[src/rtl/instruction_fetch.sv]
// Instruction fetch front end: req/ack byte fetcher feeding a small prefetch queue
// that presents one opcode byte per cycle to the decode stage.
module instruction_fetch #(
  parameter int                    ADDR_WIDTH   = 16,
  parameter int                    DEPTH        = 2,
  parameter logic [ADDR_WIDTH-1:0] RESET_VECTOR = 16'h0000,
  parameter logic [7:0]            NOP          = 8'h00
) (
  input  logic                  i_clk,
  input  logic                  i_rst_n,
  input  logic                  i_fetch_suppress,
  input  logic                  i_pc_load,
  input  logic [ADDR_WIDTH-1:0] i_pc_load_value,
  output logic                  o_mem_req,
  output logic [ADDR_WIDTH-1:0] o_mem_addr,
  input  logic                  i_mem_ack,
  input  logic [7:0]            i_mem_data,
  output logic [7:0]            o_instruction,
  output logic                  o_instr_valid,
  output logic [ADDR_WIDTH-1:0] o_pc
);

  localparam int CW = $clog2(DEPTH) + 1;

  typedef enum logic [1:0] {
    ST_IDLE    = 2'd0,
    ST_REQ     = 2'd1,
    ST_DISCARD = 2'd2
  } state_t;

  state_t                r_state;
  logic [7:0]            r_q [DEPTH];
  logic [CW-1:0]         r_count;
  logic [ADDR_WIDTH-1:0] r_fetch_addr;
  logic [ADDR_WIDTH-1:0] r_mem_addr;
  logic                  r_mem_req;
  logic [ADDR_WIDTH-1:0] r_pc;
  logic [7:0]            r_instruction;
  logic                  r_instr_valid;

  state_t                w_state_next;
  logic [7:0]            w_q_next [DEPTH];
  logic [CW-1:0]         w_count_next;
  logic [CW-1:0]         w_slot;
  logic [ADDR_WIDTH-1:0] w_fetch_addr_next;
  logic [ADDR_WIDTH-1:0] w_mem_addr_next;
  logic [ADDR_WIDTH-1:0] w_pc_next;
  logic                  w_ack;
  logic                  w_push;
  logic                  w_pop;

  // An ack only counts against an outstanding request; a DISCARD ack is swallowed.
  assign w_ack  = i_mem_ack && r_mem_req;
  assign w_push = w_ack && (r_state == ST_REQ) && !i_pc_load;
  assign w_pop  = r_instr_valid && !i_fetch_suppress && !i_pc_load;

  // Shift-register queue: entry 0 is always the head, pushes land after the survivors.
  always_comb begin
    w_q_next     = r_q;
    w_count_next = r_count;
    w_slot       = r_count - CW'(w_pop);
    if (i_pc_load) begin
      w_count_next = {CW{1'b0}};
    end else begin
      if (w_pop) begin
        for (int i = 0; i < DEPTH - 1; i++) begin
          w_q_next[i] = r_q[i+1];
        end
      end
      if (w_push) begin
        for (int i = 0; i < DEPTH; i++) begin
          if (i == int'(w_slot)) begin
            w_q_next[i] = i_mem_data;
          end else begin
            w_q_next[i] = w_q_next[i];
          end
        end
      end
      w_count_next = r_count + CW'(w_push) - CW'(w_pop);
    end
  end

  // Program counter and next fetch address; a redirect overrides push/pop.
  always_comb begin
    w_pc_next         = r_pc;
    w_fetch_addr_next = r_fetch_addr;
    if (i_pc_load) begin
      w_pc_next         = i_pc_load_value;
      w_fetch_addr_next = i_pc_load_value;
    end else begin
      if (w_pop) begin
        w_pc_next = r_pc + ADDR_WIDTH'(1);
      end else begin
        w_pc_next = r_pc;
      end
      if (w_push) begin
        w_fetch_addr_next = r_fetch_addr + ADDR_WIDTH'(1);
      end else begin
        w_fetch_addr_next = r_fetch_addr;
      end
    end
  end

  // Fetch FSM next state; mem_addr only moves when a new request is launched.
  always_comb begin
    w_state_next    = r_state;
    w_mem_addr_next = r_mem_addr;
    case (r_state)
      ST_IDLE: begin
        if (w_count_next < CW'(DEPTH)) begin
          w_state_next    = ST_REQ;
          w_mem_addr_next = w_fetch_addr_next;
        end else begin
          w_state_next = ST_IDLE;
        end
      end
      ST_REQ: begin
        if (w_ack) begin
          if (w_count_next < CW'(DEPTH)) begin
            w_state_next    = ST_REQ;
            w_mem_addr_next = w_fetch_addr_next;
          end else begin
            w_state_next = ST_IDLE;
          end
        end else if (i_pc_load) begin
          w_state_next = ST_DISCARD;
        end else begin
          w_state_next = ST_REQ;
        end
      end
      ST_DISCARD: begin
        if (w_ack) begin
          w_state_next    = ST_REQ;
          w_mem_addr_next = w_fetch_addr_next;
        end else begin
          w_state_next = ST_DISCARD;
        end
      end
      default: begin
        w_state_next = ST_IDLE;
      end
    endcase
  end

  // All state and every output is registered.
  always_ff @(posedge i_clk or negedge i_rst_n) begin
    if (!i_rst_n) begin
      r_state       <= ST_IDLE;
      r_count       <= {CW{1'b0}};
      r_fetch_addr  <= RESET_VECTOR;
      r_mem_addr    <= RESET_VECTOR;
      r_mem_req     <= 1'b0;
      r_pc          <= RESET_VECTOR;
      r_instruction <= NOP;
      r_instr_valid <= 1'b0;
      for (int i = 0; i < DEPTH; i++) begin
        r_q[i] <= NOP;
      end
    end else begin
      r_state       <= w_state_next;
      r_count       <= w_count_next;
      r_fetch_addr  <= w_fetch_addr_next;
      r_mem_addr    <= w_mem_addr_next;
      r_mem_req     <= (w_state_next != ST_IDLE);
      r_pc          <= w_pc_next;
      r_instruction <= (w_count_next != {CW{1'b0}}) ? w_q_next[0] : NOP;
      r_instr_valid <= (w_count_next != {CW{1'b0}});
      r_q           <= w_q_next;
    end
  end

  assign o_mem_req     = r_mem_req;
  assign o_mem_addr    = r_mem_addr;
  assign o_instruction = r_instruction;
  assign o_instr_valid = r_instr_valid;
  assign o_pc          = r_pc;

endmodule
[config.mk]
export PLATFORM = asap7
export DESIGN_NAME = instruction_fetch
export DESIGN_NICKNAME = d
export VERILOG_FILES = /design/src/rtl/instruction_fetch.sv
export SDC_FILE = /design/constraint.sdc
export NUM_CORES = 1
export LEC_CHECK = 0
export ABC_CLOCK_PERIOD_IN_PS = 350
export BUFFER_PORTS_ARGS = -buffer_cell BUFx4_ASAP7_75t_R
export CORE_ASPECT_RATIO = 1.5
export CORE_UTILIZATION = 52
export CORNER = TC
export DETAILED_ROUTE_END_ITERATION = 8
export PLACE_DENSITY = 0.84
export SLEW_MARGIN = 15
export SYNTH_ARGS = -nofsm -noshare
export SYNTH_HDL_FRONTEND = slang
export SYNTH_SLANG_ARGS = --single-unit
[constraint.sdc]
# times in ps, capacitances in fF
create_clock -name i_clk -period 350 [get_ports i_clk]
set_input_delay 70 -clock i_clk [delete_from_list [all_inputs] [get_ports i_clk]]
set_output_delay 70 -clock i_clk [all_outputs]
set_load 2 [all_outputs]
======== After elaboration in Yosys (flattened, before gate mapping) ========
Cells that the tools add are included.
word-level totals
  register bits ........................... 78
  output and inout bits ................... 42
  bits in writable memories ............... 0
  latch bits .............................. 0
  memories kept ........................... 0
  bits of input ports ..................... 29
  bits in read-only memories .............. 0
  word-level logic and storage cells ...... 57
cells by class
  shifts and indexed selects .............. 0
  $add $sub $neg .......................... 5
  divide/modulo/power cells ............... 0
  reduce and logical (&&, ||, !) cells .... 15
  mux-type cells .......................... 20
  multiply operators ...................... 0
  eq/ne operators ......................... 5
  bitwise gates (word level) .............. 1
  magnitude comparators ................... 1
operators with widths
  cell                                                  number
  two-way mux 16 bit                                    9
  case mux 16 bit (3 select lines)                      1
  adder 16 x 1 -> 16 bit (second input constant)        2
  two-way mux 8 bit                                     4
  two-way mux 2 bit                                     4
  case mux 2 bit (3 select lines)                       1
  AND reduction 3 bit                                   2
  nonzero test 2 bit                                    3
  logical AND 1 bit                                     5
  zero test 2 bit                                       2
  != test 2 bit (second input constant)                 2
  subtractor 2 x 1 -> 2 bit                             2
  nonzero test 3 bit                                    1
  adder 2 x 1 -> 2 bit                                  1
  equality test 2 x 1 -> 1 bit (second input constant)  1
  equality test 2 bit (first input constant)            1
  equality test 2 bit (second input constant)           1
  zero test 1 bit                                       2
  < comparator 2 bit (second input constant)            1
  two-way mux 1 bit                                     1
  NOT 1 bit                                             1

======== Logic depth before layout (Yosys ltp) ========
Gate-level depths: netlist of run 1.
  depth after elaboration ................. 11
  mapped depth ............................ 9
  mapped depth without buffers ............ 6

======== Worst setup path before layout of run 1 ========
OpenSTA, ideal clock, no wires.
  kind .................................... reg2reg
  start point ............................. register r_instr_valid, in the netlist o_instr_valid
  end point ............................... register r_pc[15], in the netlist o_pc[15]
  data arrival time ....................... 330.5 ps
  library setup time ...................... 28.4 ps
  path buffers ............................ 1
  slack ................................... -9.0 ps
  clock period less this slack ............ 359.0 ps
  stages on the path, launching flop included .. 8
  required time ........................... 321.6 ps
  cell sequence ........................... DFFASRHQNx1 OR5x1 OR5x1 BUFx3 OR3x1 OR4x1 XNOR2x1 OAI21x1
between the ends
  word-level cells in the longest chain between the ends .. 3
RTL lines
  element                         RTL line  RTL
  start, declared                 39        logic r_instr_valid;
  start signal, assigned          167       r_instr_valid <= (w_count_next != {CW{1'b0}});
  logical AND 1 bit (2 in a row)  55        assign w_pop = r_instr_valid && !i_fetch_suppress && !i_pc_load;
  nonzero test 2 bit (no line)    -
  end signal, assigned            165       r_pc <= w_pc_next;
  end, declared                   37        logic [ADDR_WIDTH-1:0] r_pc;
No other way between the ends.
A chain may end at the register's enable or synchronous reset.

======== Worst setup path after layout of run 1 ========
  start point ............................. register r_fetch_addr[3]
  end point ............................... register r_mem_addr[11], in the netlist o_mem_addr[11]
between the ends
  word-level cells in the longest chain between the ends .. 6
  elaborated cells between the ends (all ways) .. 7
  classes of those cells .................. add/sub (1); mux (6)
RTL lines
  element                             RTL line  RTL
  start, declared                     34        logic [ADDR_WIDTH-1:0] r_fetch_addr;
  start signal, assigned              162       r_fetch_addr <= w_fetch_addr_next;
  adder 16 x 1 -> 16 bit *            97        w_fetch_addr_next = r_fetch_addr + ADDR_WIDTH'(1);
  two-way mux 16 bit *                96        if (w_push) begin
  two-way mux 16 bit *                87        if (i_pc_load) begin
  net w_fetch_addr_next[11]           45        logic [ADDR_WIDTH-1:0] w_fetch_addr_next;
  two-way mux 16 bit                  110, 119
  two-way mux 16 bit                  118       if (w_ack) begin
  case mux 16 bit (3 select lines) *  108       case (r_state)
  end signal, assigned                163       r_mem_addr <= w_mem_addr_next;
  end, declared                       35        logic [ADDR_WIDTH-1:0] r_mem_addr;
The timed path passes the listed nets; every way through them passes the cells marked *. The select of a mux whose other input is x is not followed.

==> results of run 1 <==
-- kinds of logic after synthesis --
kind of cell / Yosys count / synth area share (%)
AOI/OAI and AO/OA: 95 / 19.0
adders and majority gates: 1 / 0.214
buffers and inverters: 71 / 6.19
other: 1 / 0.0714
and+or+nand+nor: 125 / 18.9
DFF: 78 / 48.3
xor gates and xnor gates: 28 / 7.38
-- cell type report --
cell class | count | area (µm²)
clock buffer | 11 | 1.17
clock inverter | 5 | 0.408
fill | 584 | 37.3
inverter | 49 | 2.14
multi-input combinational | 249 | 27.9
sequential | 78 | 29.6
tap | 96 | 2.80
tie | 78 | 3.41
timing repair buffer | 92 | 9.30
-- final timing paths --
path	startpoint	end	slack, ps
min	i_pc_load_value[6]	o_pc[6]	32
min reg2reg	o_mem_addr[2]	o_mem_addr[2]	59
max reg2reg	r_fetch_addr[3]	o_mem_addr[11]	22
max	r_fetch_addr[3]	o_mem_addr[11]	22
max in group asynchronous	i_rst_n	o_pc[1]	266
min in group asynchronous	i_rst_n	o_mem_addr[10]	37
-- state kept, by name, indices dropped and copies added, names as in the netlist --
signal,cells
r_fetch_addr,16
o_instr_valid,1
r_count,2
o_pc,16
r_q,16
o_mem_req,1
r_state,2
o_mem_addr,16
o_instruction,8
-- layer usage --
layer / GRT usage, % / up-vias / part of all wire (%)
M1: - / 1561 / -
M2: 16.7 / 2284 / 30
M3: 22.0 / 256 / 57
M4: 2.57 / 56 / 7.5
M5: 3.36 / 3 / 4.6
M6: 0 / 0 / 0.082
M7: 0 / - / 0
-- metrics by stage --
stage	std cells	cell area, µm²
2_1_floorplan	476	64.7
3_3_place_gp	642	75.2
3_5_place_dp	642	75.2
4_1_cts	658	76.7
5_1_grt	658	76.7
6_report	658	76.7
-- synthesized netlist by cell type, types with 10 or more instances --
cell | count | area, µm²
BUFx2 | 19 | 1.39
AND3x1 | 10 | 0.875
OR3x1 | 20 | 1.75
OAI21x1 | 19 | 2.22
AO21x1 | 25 | 2.19
NAND2x1 | 37 | 3.24
OA21x2 | 33 | 3.37
AND2x2 | 22 | 1.92
AO31x2 | 15 | 3.50
DFFASRHQNx1 | 78 | 29.6
OR4x1 | 13 | 1.33
INVx1 | 49 | 2.14
XNOR2x2 | 18 | 2.89
-- worst max-delay path: stages (launching register included) --
cell	delay [ps]
DFFASRHQNx1	71
OR3x1	45
OR5x1	57
OR5x1	53
XOR2x2	37
AO21x1	24
OA21x2	24
-- power groups by stage --
stage / logic (µW) / registers [µW] / clock network (µW)
after global routing: 562 / 411 / 168
after floorplan: 396 / 409 / 0
after CTS: 541 / 407 / 161
after detailed placement: 539 / 414 / 0
final: 538 / 407 / 160
after global placement: 531 / 413 / 0
==> impl_metrics.py, run 1 <==
metrics = {
    "power_and_ir_drop": {
        "power_leakage_uw": 0.0531,
        "comb_power_share_pct": 48.7,
        "finalPower_uw": 1110,
        "switching_share_pct": 35.1,
        "p_clk_share_pct": 14.5,
        "ir_drop_uv": 4680,
        "power_density_nw_per_um2": 14400,
        "sequentialPowerShare_pct": 36.8,
        "p_int_uw": 718,
        "switching_power_uw": 387,
    },
    "sta": {
        "drv_slew": 0,
        "rsz0062_at_grt": "no",
        "fin_crit_sh_pct": 93.9,
        "period_needed_ps": 328,
        "holdWs_ps": 32.1,
        "worst_slack_ps": 21.5,
        "fin_worst_skew_ps": 4.22,
        "hold_viol_final": 0,
        "finalSetupViolations": 0,
        "finalSetupTns_ps": 0,
        "fmax_mhz": 3040,
        "worst_pin_slew_ps": 189,
        "relSlewSlack_pct": 41.0,
    },
    "synth": {
        "ys_seq_area_share_pct": 48.3,
        "synthCells": 399,
        "synth_cell_types": 26,
        "yosysWarnings": 1,
        "synth_area_per_cell_um2": 0.153,
        "ys_ff_latch": 78,
        "ys.flop_type": "DFFASRHQNx1",
        "async_reset_ff_share_pct": 100,
        "synthesis.area_um2": 61.2,
    },
    "clock_network": {
        "clock_path_buffers": 2,
        "cts_root_buf": "BUFx4",
        "numCtsBuffers": 9,
        "cts_resized": 0,
        "cts.sinks": 78,
        "insertion_delay_ps": 64,
        "cts_setup_buffers": 0,
        "cts_tree": "built",
        "cts.clk_slew.worst_paths_ps": 25,
        "cts_max_level": 3,
        "cts-hold-fix-buffers": 0,
    },
    "grt": {
        "gr-total-overflow": 0,
        "grt_pass1_wl_um": 1960,
        "grt_pass1_vias": 4094,
        "grt_usage_pct": 9.22,
        "grt_max_degree": 79,
    },
    "floorplan": {
        "rows": 48,
        "initial_core_util_pct": 53.7,
        "dieArea_um2": 166,
        "coreArea_um2": 114,
        "die_x_um": 10.9,
        "pin_count": 71,
        "die_h_um": 15.3,
    },
    "routing": {
        "vias": 4160,
        "drt-wirelength-per-cell_um": 1.86,
        "wl_m4_um": 92,
        "ant_nets": 0,
        "m3_length_um": 702,
        "vias_per_cell": 6.32,
        "drtPass1Iterations": 4,
        "drc_errors": 0,
        "drt-total-wl_um": 1220,
        "wl_m2_um": 370,
        "drtIter0Drc": 55,
    },
    "worst_setup_path": {
        "path_max_fanout": 5,
        "worstRegToRegCells": 6,
        "worstPathRequired_ps": 398,
        "cp.arrival_ps": 376,
        "end_kind": "flop",
        "worstSetupPathType": "flop to flop",
        "startpoint_type": "flop",
    },
    "placement": {
        "gp_congestion": 0.562,
        "port_buffers": 70,
        "dp_hpwl_um": 942,
        "dp_slack_ps": 4.01,
    },
    "worst_hold_path": {
        "hold_class": "input pin to flop",
        "hold_depth": 2,
    },
    "run": {
        "cap_viol_max_count": 0,
    },
    "cells_and_area": {
        "nets": 586,
        "drive_gt1_share_pct": 38.3,
        "fin_util_pct": 67.3,
        "areaGrowthSynthToFinish_pct": 25.4,
        "layout_commonest_cell": "BUFx4",
        "layout_common_cells": "BUFx4, DFFASRHQNx1, TIEHIx1, INVx1, NAND2x1",
        "n_antenna_cell": 0,
    },
    "status": {
        "status": "finished clean",
    },
}
Power figures use the tool's default switching activity.
==> run 2: changes to the inputs <==
--- a/config.mk
+++ b/config.mk
@@ -6,12 +6,13 @@
 export NUM_CORES = 1
 export LEC_CHECK = 0
 export ABC_CLOCK_PERIOD_IN_PS = 350
-export BUFFER_PORTS_ARGS = -buffer_cell BUFx4_ASAP7_75t_R
 export CORE_ASPECT_RATIO = 1.5
-export CORE_UTILIZATION = 52
+export CORE_UTILIZATION = 55
 export CORNER = TC
 export DETAILED_ROUTE_END_ITERATION = 8
-export PLACE_DENSITY = 0.84
+export DONT_BUFFER_PORTS = 1
+export GPL_TIMING_DRIVEN = 0
+export PLACE_DENSITY = 0.82
 export SLEW_MARGIN = 15
 export SYNTH_ARGS = -nofsm -noshare
 export SYNTH_HDL_FRONTEND = slang
==> impl_metrics.py, run 2 (same netlist as run 1, synthesis figures left out) <==
metrics = {
    "status": {
        "status": "finished clean",
    },
    "worst_hold_path": {
        "hold_class": "input pin to flop",
    },
    "floorplan": {
        "die_h_um": 14.9,
        "die_x_um": 10.6,
        "rows": 47,
        "pin_count": 71,
        "coreArea_um2": 109,
        "dieArea_um2": 158,
        "initial_core_util_pct": 56.2,
    },
    "clock_network": {
        "insertion_delay_ps": 64,
        "cts_tree": "built",
        "cts_max_level": 3,
        "clock_path_buffers": 2,
        "cts.clk_slew.worst_paths_ps": 26,
        "cts.sinks": 78,
        "numCtsBuffers": 9,
        "cts_root_buf": "BUFx4",
    },
    "placement": {
        "place_area_um2": 67.5,
        "gp_congestion": 0.597,
        "dp_hpwl_um": 901,
        "port_buffers": 0,
    },
    "cells_and_area": {
        "layout_common_cells": "DFFASRHQNx1, TIEHIx1, INVx1, NAND2x1, OA21x2",
        "areaGrowthSynthToFinish_pct": 15.9,
        "stdcell_area_um2": 71.0,
        "fin_util_pct": 65.1,
        "n_antenna_cell": 0,
        "nets": 529,
        "drive_gt1_share_pct": 31.9,
    },
    "routing": {
        "drt-total-wl_um": 1200,
        "vias_per_cell": 6.59,
        "drtPass1Iterations": 4,
        "drc_errors": 0,
        "ant_nets": 0,
        "drt-wirelength-per-cell_um": 2.00,
        "drtIter0Drc": 91,
        "vias": 3950,
    },
    "worst_setup_path": {
        "cp_top_family": "simple AND/OR/NAND/NOR gates",
        "startpoint_type": "flop",
        "worstPathRequired_ps": 398,
        "worstSetupPathType": "flop to flop",
        "path_cells": "INVx2 > AND2x2 > AND5x1 > OR4x1 > BUFx3 > BUFx3 > AO31x2 > OA21x2",
        "max_stage_delay_ps": 73,
        "path_common_cell": "BUFx3",
        "cp.arrival_ps": 390,
        "crit_slowest_cell": "DFFASRHQNx1",
        "path_max_fanout": 10,
        "end_kind": "flop",
        "critical_path_buf_inv_count": 3,
    },
    "grt": {
        "grt_pass1_vias": 3705,
        "gr-total-overflow": 0,
        "grt_pass1_wl_um": 1850,
        "grt_usage_pct": 9.35,
        "grt_max_degree": 79,
    },
    "sta": {
        "fmax_mhz": 2920,
        "worst_pin_slew_ps": 134,
        "finalSetupTns_ps": 0,
        "drv_slew": 0,
        "period_needed_ps": 343,
        "hold_viol_final": 0,
        "finalSetupViolations": 0,
        "fin_crit_sh_pct": 97.9,
        "fin_worst_skew_ps": 4.40,
        "relSlewSlack_pct": 58.2,
    },
    "run": {
        "cap_viol_max_count": 0,
    },
    "power_and_ir_drop": {
        "power_density_nw_per_um2": 14900,
        "power_leakage_uw": 0.0456,
        "ir_drop_uv": 4210,
    },
}
## run 2: changes by cell type in the layout (fill, tap and decap cells not counted), sizes merged
cell / delta
BUF: -55
INV: -2
## run 2: worst reg2reg max path: cells and delay by family (launching register included)
kind | cells | stage delay [ps]
buf+inv | 3 | 95
flops | 1 | 73
simple gates | 3 | 109
compound gates | 2 | 51
## run 2: timing repair
action,4_1_cts,5_1_grt
cloned,0,0
hold buffers,1,0
pin swaps,2,6
endpoints found under the setup margin,13,26
setup buffers,4,8
hold endpoints to repair,78,0
## run 2: power by group
| part | leakage [µW] | internal [µW] | switching (µW) | total [µW] |
|---|---|---|---|---|
| Sequential | 0.0139 | 358 | 45.2 | 404 |
| Clock | 0.00250 | 93.6 | 93.9 | 187 |
| Combinational | 0.0292 | 229 | 240 | 469 |
| Total | 0.0456 | 682 | 379 | 1060 |
## run 2: area by class of cell
cell class	count	area, µm²
plain buffers	22	1.71
clock buffers	13	1.68
clock inverters	3	0.277
fillers	567	38.0
inverters	49	2.16
multi-input cells	249	28.2
flip-flops and latches	78	29.6
well taps	94	2.74
tie cells	78	3.41
repair buffers	13	1.22
## run 2: metrics by stage
stage          hold slack, ps  total power [µW]  worst slack (ps)  std cells
2_1_floorplan            48.8               805            -0.426        476
3_3_place_gp             50.4               845             -20.6        570
3_5_place_dp             50.3               854             -24.1        570
4_1_cts                  5.26              1050             0.307        591
5_1_grt                  1.77              1090           -0.0382        599
6_report                 6.52              1060              7.23        599
## run 2: final timing paths
kind / from / to / slack, ps / depth (start not counted)
hold / removal: i_pc_load_value[6] / o_pc[6] / 7 / 1
setup / recovery: o_mem_req / o_mem_addr[6] / 7 / 8
min in group asynchronous: i_rst_n / o_mem_addr[10] / 7 / 1
max in group asynchronous: i_rst_n / r_q[12] / 296 / 1
setup reg to reg: o_mem_req / o_mem_addr[6] / 7 / 8
hold reg to reg: o_mem_addr[2] / o_mem_addr[2] / 58 / 1
## run 2: layer usage
layer	GRT usage, %	vias to the layer above	wire (µm)	share of wire [%]
M1	-	1447	-	-
M2	16.9	2218	352	29
M3	22.2	228	697	58
M4	2.58	57	96	8.0
M5	3.24	0	52	4.3
M6	0	0	0	0
M7	0	-	0	0
==> run 3: changes to the inputs <==
--- a/config.mk
+++ b/config.mk
@@ -12,7 +12,7 @@
 export DETAILED_ROUTE_END_ITERATION = 8
 export DONT_BUFFER_PORTS = 1
 export GPL_TIMING_DRIVEN = 0
-export PLACE_DENSITY = 0.82
+export PLACE_DENSITY = 0.74
 export SLEW_MARGIN = 15
 export SYNTH_ARGS = -nofsm -noshare
 export SYNTH_HDL_FRONTEND = slang
==> impl_metrics.py, run 3 (same netlist as run 1, synthesis figures left out) <==
metrics = {
    "routing": {
        "m3_length_um": 663,
        "ant_nets": 0,
        "wl_m4_um": 84,
        "wl_m2_um": 355,
        "drtIter0Drc": 70,
        "drt-wirelength-per-cell_um": 1.96,
        "vias": 3883,
        "drt-total-wl_um": 1170,
        "drtPass1Iterations": 4,
        "vias_per_cell": 6.53,
        "drc_errors": 0,
    },
    "sta": {
        "drv_slew": 0,
        "fmax_mhz": 2920,
        "rsz0062_at_grt": "no",
        "period_needed_ps": 342,
        "hold_viol_final": 0,
        "finalSetupViolations": 0,
        "worst_pin_slew_ps": 110,
        "relSlewSlack_pct": 65.5,
        "fin_crit_sh_pct": 97.7,
        "worst_slack_ps": 8.08,
        "fin_worst_skew_ps": 4.33,
    },
    "floorplan": {
        "die_x_um": 10.6,
        "pin_count": 71,
        "coreArea_um2": 109,
        "initial_core_util_pct": 56.2,
        "dieArea_um2": 158,
        "die_h_um": 14.9,
        "rows": 47,
    },
    "worst_setup_path": {
        "max_stage_delay_ps": 73,
        "cp.arrival_ps": 386,
        "r2r-start": "o_instr_valid",
        "rr_endpoint": "o_pc[14]",
        "worstRegToRegCells": 7,
        "startpoint_type": "flop",
        "setup.worst_path.start": "o_instr_valid",
        "critPathCapture": "o_pc[14]",
        "crit_slowest_cell": "DFFASRHQNx1",
        "worstPathRequired_ps": 394,
        "r2r_slack_ps": 8,
        "path_common_cell": "OR5x1",
        "worstSetupPathType": "flop to flop",
        "end_kind": "flop",
        "path_max_fanout": 6,
        "path_cells": "OR5x1 > OR5x1 > BUFx3 > OR3x2 > OR3x1 > XNOR2x1 > OAI21x1",
    },
    "cells_and_area": {
        "nets": 525,
        "areaGrowthSynthToFinish_pct": 14.9,
        "stdcell_area_um2": 70.4,
        "drive_gt1_share_pct": 31.5,
        "regArea_um2": 29.6,
        "fin_util_pct": 64.6,
        "n_fill_cell": 565,
        "n_antenna_cell": 0,
        "layout_common_cells": "DFFASRHQNx1, TIEHIx1, INVx1, NAND2x1, OA21x2",
        "multiInputGateArea_um2": 28.1,
    },
    "power_and_ir_drop": {
        "switching_share_pct": 35.8,
        "power_leakage_uw": 0.0446,
        "finalPower_uw": 1050,
        "sequentialPowerShare_pct": 38.2,
        "power_density_nw_per_um2": 15000,
        "p_int_uw": 676,
        "ir_drop_uv": 5130,
        "p_clk_share_pct": 17.5,
        "comb_power_share_pct": 44.3,
        "switching_power_uw": 377,
    },
    "placement": {
        "dp_slack_ps": -20.6,
        "port_buffers": 0,
        "gp_congestion": 0.587,
        "dp_hpwl_um": 875,
        "place_area_um2": 67.5,
    },
    "clock_network": {
        "numCtsBuffers": 9,
        "cts_max_level": 3,
        "cts.sinks": 78,
        "clock_path_buffers": 2,
        "cts.clk_slew.worst_paths_ps": 25,
        "cts_tree": "built",
        "insertion_delay_ps": 64,
        "cts_root_buf": "BUFx4",
    },
    "grt": {
        "grt_usage_pct": 9.21,
        "gr-total-overflow": 0,
        "grt_pass1_wl_um": 1840,
        "grt_pass1_vias": 3763,
        "grt_max_degree": 79,
    },
    "run": {
        "cap_viol_max_count": 0,
    },
    "worst_hold_path": {
        "hold_class": "input pin to flop",
    },
    "status": {
        "status": "finished clean",
    },
}
## run 3: repair_timing
item / CTS / global route
endpoints found under the setup margin: 13 / 14
hold endpoints to repair: 78 / 0
hold buffers: 1 / 0
pin swaps: 1 / 2
setup buffers: 7 / 1
## run 3: how the worst min path moves through the flow
stage,startpoint,to,slack (ps),cells past startpoint
3_3_place_gp,i_rst_n,o_mem_addr[11],50,0
5_1_grt,i_pc_load_value[6],o_pc[6],3,1
4_1_cts,i_pc_load_value[6],o_pc[6],5,1
2_1_floorplan,i_rst_n,o_instr_valid,49,0
3_5_place_dp,i_rst_n,o_mem_addr[9],50,0
6_report,i_pc_load_value[6],o_pc[6],7,1
## run 3: power by group through the flow
stage | Combinational, µW | Clock (µW) | Sequential (µW)
after detailed placement | 435 | 0 | 415
after CTS | 462 | 186 | 402
after floorplan | 396 | 0 | 409
after global placement | 431 | 0 | 413
final | 467 | 184 | 402
after global routing | 485 | 193 | 407
## run 3: layout make-up
cell class / instances / area share, %
well taps: 94 / 3.90
flip-flops and latches: 78 / 42.0
tie cells: 78 / 4.85
repair buffers: 9 / 1.24
clock inverters: 3 / 0.394
multi-input cells: 249 / 39.9
clock buffers: 13 / 2.28
inverters: 49 / 3.07
plain buffers: 22 / 2.38
## run 3: critical path, delay by kind of cell, from the launching register on
family | cells | cell delay [ps]
simple gates | 4 | 184
flops | 1 | 73
xor+xnor | 1 | 26
buf+inv | 1 | 25
compound gates | 1 | 13
## run 3: routing by layer
layer | up-vias | global-route usage (%) | part of all wire (%)
M2 | 2185 | 16.0 | 30
M3 | 199 | 21.8 | 57
M5 | 0 | 3.60 | 5.4
M1 | 1439 | - | -
M7 | - | 0 | 0
M4 | 60 | 2.92 | 7.2
M6 | 0 | 0 | 0
## run 3: metrics by stage
stage,setup TNS [ps],cells,hold slack [ps]
2_1_floorplan,-0.426,476,48.8
3_3_place_gp,-336,570,50.2
3_5_place_dp,-362,570,50.2
4_1_cts,0,594,5.37
5_1_grt,0,595,3.15
6_report,0,595,7.11
